## src/rtl/rv_muldiv_unit.sv

```systemverilog
// ============================================================================
// Module   : rv_muldiv_unit
// Brief    : RV32M/RV64M multi-cycle multiply/divide unit with valid/ready
//            handshakes; single-cycle registered multiply, radix-2 restoring
//            divide. MULDIV_FAST_SPECIAL_EN lets divide-by-zero and signed
//            overflow skip the iterative divide.
// Revision : 1.0 - initial release
// ============================================================================
`default_nettype none

module rv_muldiv_unit #(
    parameter int XLEN  = 32,
    parameter int CNT_W = $clog2(XLEN) + 1
) (
    input  logic            clk,
    input  logic            rst,
    input  logic            in_valid,
    output logic            in_ready,
    input  logic [2:0]      op,
    input  logic [XLEN-1:0] a,
    input  logic [XLEN-1:0] b,
    input  logic            flush,
    output logic            out_valid,
    input  logic            out_ready,
    output logic [XLEN-1:0] result,
    output logic            busy
);

    localparam logic [1:0] c_idle = 2'd0;
    localparam logic [1:0] c_mul  = 2'd1;
    localparam logic [1:0] c_div  = 2'd2;
    localparam logic [1:0] c_done = 2'd3;

    localparam logic [XLEN-1:0] c_min  = {1'b1, {(XLEN-1){1'b0}}};
    localparam logic [XLEN-1:0] c_ones = {XLEN{1'b1}};

    logic [1:0]      r_state;
    logic [1:0]      r_op;
    logic [XLEN-1:0] r_quot;      // multiplicand during MUL, dividend/quotient during DIV
    logic [XLEN-1:0] r_divisor;   // multiplier during MUL, divisor magnitude during DIV
    logic [XLEN:0]   r_rem;
    logic [CNT_W-1:0] r_cnt;
    logic            r_neg_q;
    logic            r_neg_r;
    logic            r_special;
    logic [XLEN-1:0] r_special_val;
    logic [XLEN-1:0] r_result;

    // Operand preparation at accept
    logic            w_accept;
    logic            w_signed_div;
    logic            w_a_neg;
    logic            w_b_neg;
    logic [XLEN-1:0] w_abs_a;
    logic [XLEN-1:0] w_abs_b;
    logic            w_b_zero;
    logic            w_ovf;
    logic [XLEN-1:0] w_special_val;

    assign w_accept      = in_valid & in_ready;
    assign w_signed_div  = ~op[0];
    assign w_a_neg       = w_signed_div & a[XLEN-1];
    assign w_b_neg       = w_signed_div & b[XLEN-1];
    assign w_abs_a       = w_a_neg ? (~a + 1'b1) : a;
    assign w_abs_b       = w_b_neg ? (~b + 1'b1) : b;
    assign w_b_zero      = (b == '0);
    assign w_ovf         = w_signed_div & (a == c_min) & (b == c_ones);
    assign w_special_val = w_b_zero ? (op[1] ? a : c_ones)
                                    : (op[1] ? '0 : a);

    // Multiply: sign-extend to 2*XLEN so one unsigned product covers all forms
    logic              w_sa;
    logic              w_sb;
    logic [2*XLEN-1:0] w_a_ext;
    logic [2*XLEN-1:0] w_b_ext;
    logic [2*XLEN-1:0] w_prod;

    assign w_sa    = (r_op != 2'b11);
    assign w_sb    = ~r_op[1];
    assign w_a_ext = {{XLEN{w_sa & r_quot[XLEN-1]}}, r_quot};
    assign w_b_ext = {{XLEN{w_sb & r_divisor[XLEN-1]}}, r_divisor};
    assign w_prod  = w_a_ext * w_b_ext;

    // One restoring-divide step
    logic [XLEN+1:0] w_rem_shift;
    logic [XLEN+1:0] w_diff;
    logic            w_borrow;
    logic [XLEN:0]   w_rem_next;
    logic [XLEN-1:0] w_quot_next;
    logic [XLEN-1:0] w_quot_fix;
    logic [XLEN-1:0] w_rem_fix;

    assign w_rem_shift = {r_rem, r_quot[XLEN-1]};
    assign w_diff      = w_rem_shift - {2'b00, r_divisor};
    assign w_borrow    = w_diff[XLEN+1];
    assign w_rem_next  = w_borrow ? w_rem_shift[XLEN:0] : w_diff[XLEN:0];
    assign w_quot_next = {r_quot[XLEN-2:0], ~w_borrow};
    assign w_quot_fix  = r_neg_q ? (~w_quot_next + 1'b1) : w_quot_next;
    assign w_rem_fix   = r_neg_r ? (~w_rem_next[XLEN-1:0] + 1'b1) : w_rem_next[XLEN-1:0];

    always_ff @(posedge clk) begin
        if (rst) begin
            r_state       <= c_idle;
            r_op          <= '0;
            r_quot        <= '0;
            r_divisor     <= '0;
            r_rem         <= '0;
            r_cnt         <= '0;
            r_neg_q       <= 1'b0;
            r_neg_r       <= 1'b0;
            r_special     <= 1'b0;
            r_special_val <= '0;
            r_result      <= '0;
        end else begin
            case (r_state)
                c_idle: begin
                    if (w_accept) begin
                        r_op          <= op[1:0];
                        r_quot        <= op[2] ? w_abs_a : a;
                        r_divisor     <= op[2] ? w_abs_b : b;
                        r_rem         <= '0;
                        r_cnt         <= CNT_W'(XLEN);
                        r_neg_q       <= w_a_neg ^ w_b_neg;
                        r_neg_r       <= w_a_neg;
                        r_special     <= w_b_zero | w_ovf;
                        r_special_val <= w_special_val;
                        if (!op[2]) begin
                            r_state <= c_mul;
                        end else begin
`ifdef MULDIV_FAST_SPECIAL_EN
                            if (w_b_zero | w_ovf) begin
                                r_result <= w_special_val;
                                r_state  <= c_done;
                            end else begin
                                r_state  <= c_div;
                            end
`else
                            r_state <= c_div;
`endif
                        end
                    end
                end
                c_mul: begin
                    if (flush) begin
                        r_state <= c_idle;
                    end else begin
                        r_result <= (r_op == 2'b00) ? w_prod[XLEN-1:0] : w_prod[2*XLEN-1:XLEN];
                        r_state  <= c_done;
                    end
                end
                c_div: begin
                    if (flush) begin
                        r_state <= c_idle;
                    end else begin
                        r_rem  <= w_rem_next;
                        r_quot <= w_quot_next;
                        r_cnt  <= r_cnt - 1'b1;
                        // Last quotient bit is formed and sign-corrected on the same edge
                        if (r_cnt == CNT_W'(1)) begin
                            r_result <= r_special ? r_special_val
                                                  : (r_op[1] ? w_rem_fix : w_quot_fix);
                            r_state  <= c_done;
                        end
                    end
                end
                default: begin
                    if (flush || out_ready) begin
                        r_state <= c_idle;
                    end
                end
            endcase
        end
    end

    assign in_ready  = (r_state == c_idle) & ~rst;
    assign out_valid = (r_state == c_done);
    assign busy      = (r_state != c_idle);
    assign result    = r_result;

endmodule

`default_nettype wire

```

## config.mk

```make
export PLATFORM = asap7
export DESIGN_NAME = rv_muldiv_unit
export DESIGN_NICKNAME = d
export VERILOG_FILES = /design/src/rtl/rv_muldiv_unit.sv
export SDC_FILE = /design/constraint.sdc
export NUM_CORES = 2
export LEC_CHECK = 0
export ABC_AREA = 0
export BUFFER_PORTS_ARGS = -buffer_cell BUFx2_ASAP7_75t_R
export CAP_MARGIN = 5
export CORE_MARGIN = 1
export CORE_UTILIZATION = 65
export CORNER = TC
export DETAILED_ROUTE_END_ITERATION = 6
export GPL_TIMING_DRIVEN = 0
export PLACE_DENSITY = 0.85
export RECOVER_POWER = 50
export SYNTH_ARGS = -nofsm -noshare
export SYNTH_HDL_FRONTEND = slang
export SYNTH_SLANG_ARGS = --single-unit
export TNS_END_PERCENT = 50
```

## constraint.sdc

```tcl
# times in ps, capacitances in fF
create_clock -name clk -period 1350 [get_ports clk]
set_clock_uncertainty 10 [all_clocks]
set_input_delay 67.5 -clock clk [delete_from_list [all_inputs] [get_ports clk]]
set_output_delay 67.5 -clock clk [all_outputs]
set_load 0.5 [all_outputs]
```

==> impl_metrics.env <==
export IMPL_synth_area_leaders="FAx1, NOR2x1, INVx1"
export IMPL_critPathMaxFanout=10
export IMPL_rows=126
export IMPL_syn_instance_count=7129
export IMPL_synth_compound_area_share_pct=11.3
export IMPL_place_gp_congestion=0.761
export IMPL_cpMaxStageDelayCell="FAx1"
export IMPL_required_ps=1414
export IMPL_async_flop_share_pct=0
export IMPL_p_per_area_mw_per_mm2=1880
export IMPL_synth_most_common_cell="INVx1"
export IMPL_routed_wl_mm=22.8
export IMPL_hold_viol_final=0
export IMPL_dp_hpwl_mm=19.3
export IMPL_min_period_ps=1327
export IMPL_wire_per_inst_um=3.00
export IMPL_slew_headroom_pct=33.8
export IMPL_clock_sinks=174
export IMPL_synth_xor_area_share_pct=12.3
export IMPL_timing_final_crit_share_pct=98.3
export IMPL_ys_seq_area_share_pct=6.69
export IMPL_num_vias=59971
export IMPL_tightest_slew_ps=212
export IMPL_status="completed"
export IMPL_grtUsageTotal_pct=21.0
export IMPL_crit_path_end_kind="register"
export IMPL_final_nets=8366
export IMPL_syn_area_per_cell_sq_um=0.106
export IMPL_drc=0
export IMPL_synth_area_sq_um=759
export IMPL_fmax_mhz=754
export IMPL_grt_pass1_wl_mm=33.2
export IMPL_p_leak_nw=753
export IMPL_coreArea_sq_mm=0.00116
export IMPL_ir_drop_v=0.00132
export IMPL_post_route_util_pct=67.8
export IMPL_drt_pass1_iter_count=5
export IMPL_crit_arrival_ps=1391
export IMPL_viasPerCell=7.89
export IMPL_clk_latency_ps=87
export IMPL_syn_to_final_growth_pct=3.73
export IMPL_syn_nets=8221
export IMPL_h_tree_depth=4
export IMPL_cpPeakStageDelay_ps=87
export IMPL_drive_gt1_share_pct=28.2
export IMPL_synth_top_cell_by_area="FAx1"
export IMPL_start_util_pct=65.4
export IMPL_boundaryPins=107
export IMPL_max_cap_viol_count=0
export IMPL_slew_violations=0
export IMPL_ctsHoldBuffers=0
export IMPL_grt_pass1_vias=56570
export IMPL_synth_adder_area_share_pct=30.6
export IMPL_yosys_warnings=1
export IMPL_dp_slack_ps=-71.7
export IMPL_grt_overflow_total=0
export IMPL_numCtsBuffers=17
export IMPL_worst_slack_ps=23.4
export IMPL_min_path_type="input port to register"
export IMPL_grt_max_degree=20
export IMPL_antenna_left=0
export IMPL_synth_distinct_cells=44
export IMPL_antenna_cells=0
export IMPL_path_clk_slew_ps=14
export IMPL_synthSimpleGateAreaFrac_pct=23.8
export IMPL_setup_viol=0
export IMPL_cts_root_buf="BUFx8"
export IMPL_synth_comb_area_leader="adder cells"
export IMPL_ys_seq_elements=174
export IMPL_first_iter_violations=1546
export IMPL_cpMostUsedCell="FAx1"
export IMPL_yosys_area_top_type_share_pct=27.4
export IMPL_cts_tree="done"
export IMPL_fp_dieH_um=36.2
export IMPL_synth_main_ff_cell="DFFHQNx1"
export IMPL_synth_common_cells="INVx1, NOR2x1, FAx1"
export IMPL_dieWidth_um=36.2
export IMPL_port_buffer_count=105
export IMPL_crit_type="register to register"
export IMPL_cp_start_kind="register"
export IMPL_cts_buffer_depth=2
export IMPL_dieArea_sq_mm=0.00131
export IMPL_fin_tns_setup_ps=0
critical path: cells and delay by family, from the launching register on:
family / cells / cell delay [ps]
adders and majority gates: 6 / 370
AOI/OAI and AO/OA: 11 / 337
buffers and inverters: 6 / 206
and+or+nand+nor: 5 / 162
xor gates and xnor gates: 3 / 139
DFF: 1 / 70
registers in the layout (all words and copies together), names as in the netlist:
signal	flops
r_divisor	32
r_special	1
r_special_val	32
result	32
r_rem	33
r_cnt	6
r_neg_q	1
r_neg_r	1
r_quot	32
r_state	2
r_op	2
cell families (layout without fill, tap and decap cells):
family | count (synthesis) | in the layout
buf+inv | 2372 | 2529
fa+ha+maj | 1201 | 1201
xor+xnor | 584 | 584
compound gates | 769 | 769
flops | 174 | 174
simple gates | 2029 | 2029
path summary, 6_finish.rpt:
| path | start | to | slack [ps] | depth (start not counted) |
|---|---|---|---|---|
| setup / recovery | r_quot[11] | result[25] | 23 | 31 |
| hold / removal | b[0] | r_divisor[0] | 8 | 2 |
| setup reg to reg | r_quot[11] | result[25] | 23 | 31 |
| hold reg to reg | result[26] | result[26] | 43 | 1 |
per-layer routing:
layer | vias to the layer above | GRT usage (%) | wire length (um)
M1 | 18982 | - | -
M2 | 32843 | 40.2 | 5160
M5 | 99 | 11.3 | 2090
M3 | 6868 | 41.1 | 10700
M4 | 1156 | 10.9 | 4750
M7 | - | 0.618 | 83
M6 | 23 | 0.332 | 96
layout make-up:
type	instances	area, sq um
multi-input cells	4583	592
fillers	5667	374
inverters	1954	85.5
flip-flops and latches	174	50.7
plain buffers	406	30.3
repair buffers	138	10.6
well taps	316	9.21
clock buffers	22	6.94
clock inverters	9	2.00
report_power, final:
| group | switching, mW | total (mW) | internal [mW] | leakage [nW] |
|---|---|---|---|---|
| Clock | 0.0734 | 0.188 | 0.115 | 12.2 |
| Sequential | 0.00924 | 0.177 | 0.168 | 38.7 |
| Combinational | 0.674 | 1.11 | 0.436 | 702 |
cell usage in the layout (no fill, tap or decap), types with 28 or more instances in the layout:
| cell | synthesis | routed |
|---|---|---|
| INVx1 | 1953 | 1952 |
| NOR2x1 | 1082 | 1082 |
| FAx1 | 1020 | 1020 |
| BUFx2 | 412 | 479 |
| XNOR2x2 | 387 | 387 |
| AND2x2 | 248 | 248 |
| AO21x1 | 224 | 224 |
| XOR2x2 | 197 | 197 |
| OR2x2 | 194 | 194 |
| MAJx2 | 181 | 181 |
| OA21x2 | 176 | 176 |
| OR3x1 | 174 | 174 |
| DFFHQNx1 | 174 | 174 |
| NAND2x1 | 140 | 140 |
| AND3x1 | 100 | 100 |
| OAI21x1 | 74 | 74 |
| AOI21x1 | 73 | 73 |
| OA211x2 | 71 | 71 |
| BUFx3 | 2 | 59 |
| AND4x1 | 38 | 38 |
| OAI22x1 | 37 | 37 |
| AO221x1 | 28 | 28 |
per-stage QoR:
stage	hold WS [ps]	std cells	cell area (sq um)	total power [mW]
2_1_floorplan	40.6	7129	759	1.07
3_3_place_gp	42.6	7550	776	1.23
3_5_place_dp	43.4	7550	776	1.24
4_1_cts	5.23	7591	786	1.44
5_1_grt	6.77	7602	787	1.51
6_report	8.11	7602	787	1.48
timing repair:
action	CTS	global route
setup buffers	13	20
endpoints found under the hold margin	0	0
resized for setup	3	25
pin swaps	9	12
setup endpoints to repair	21	14
No activity file was read; power rests on OpenSTA's default activity.
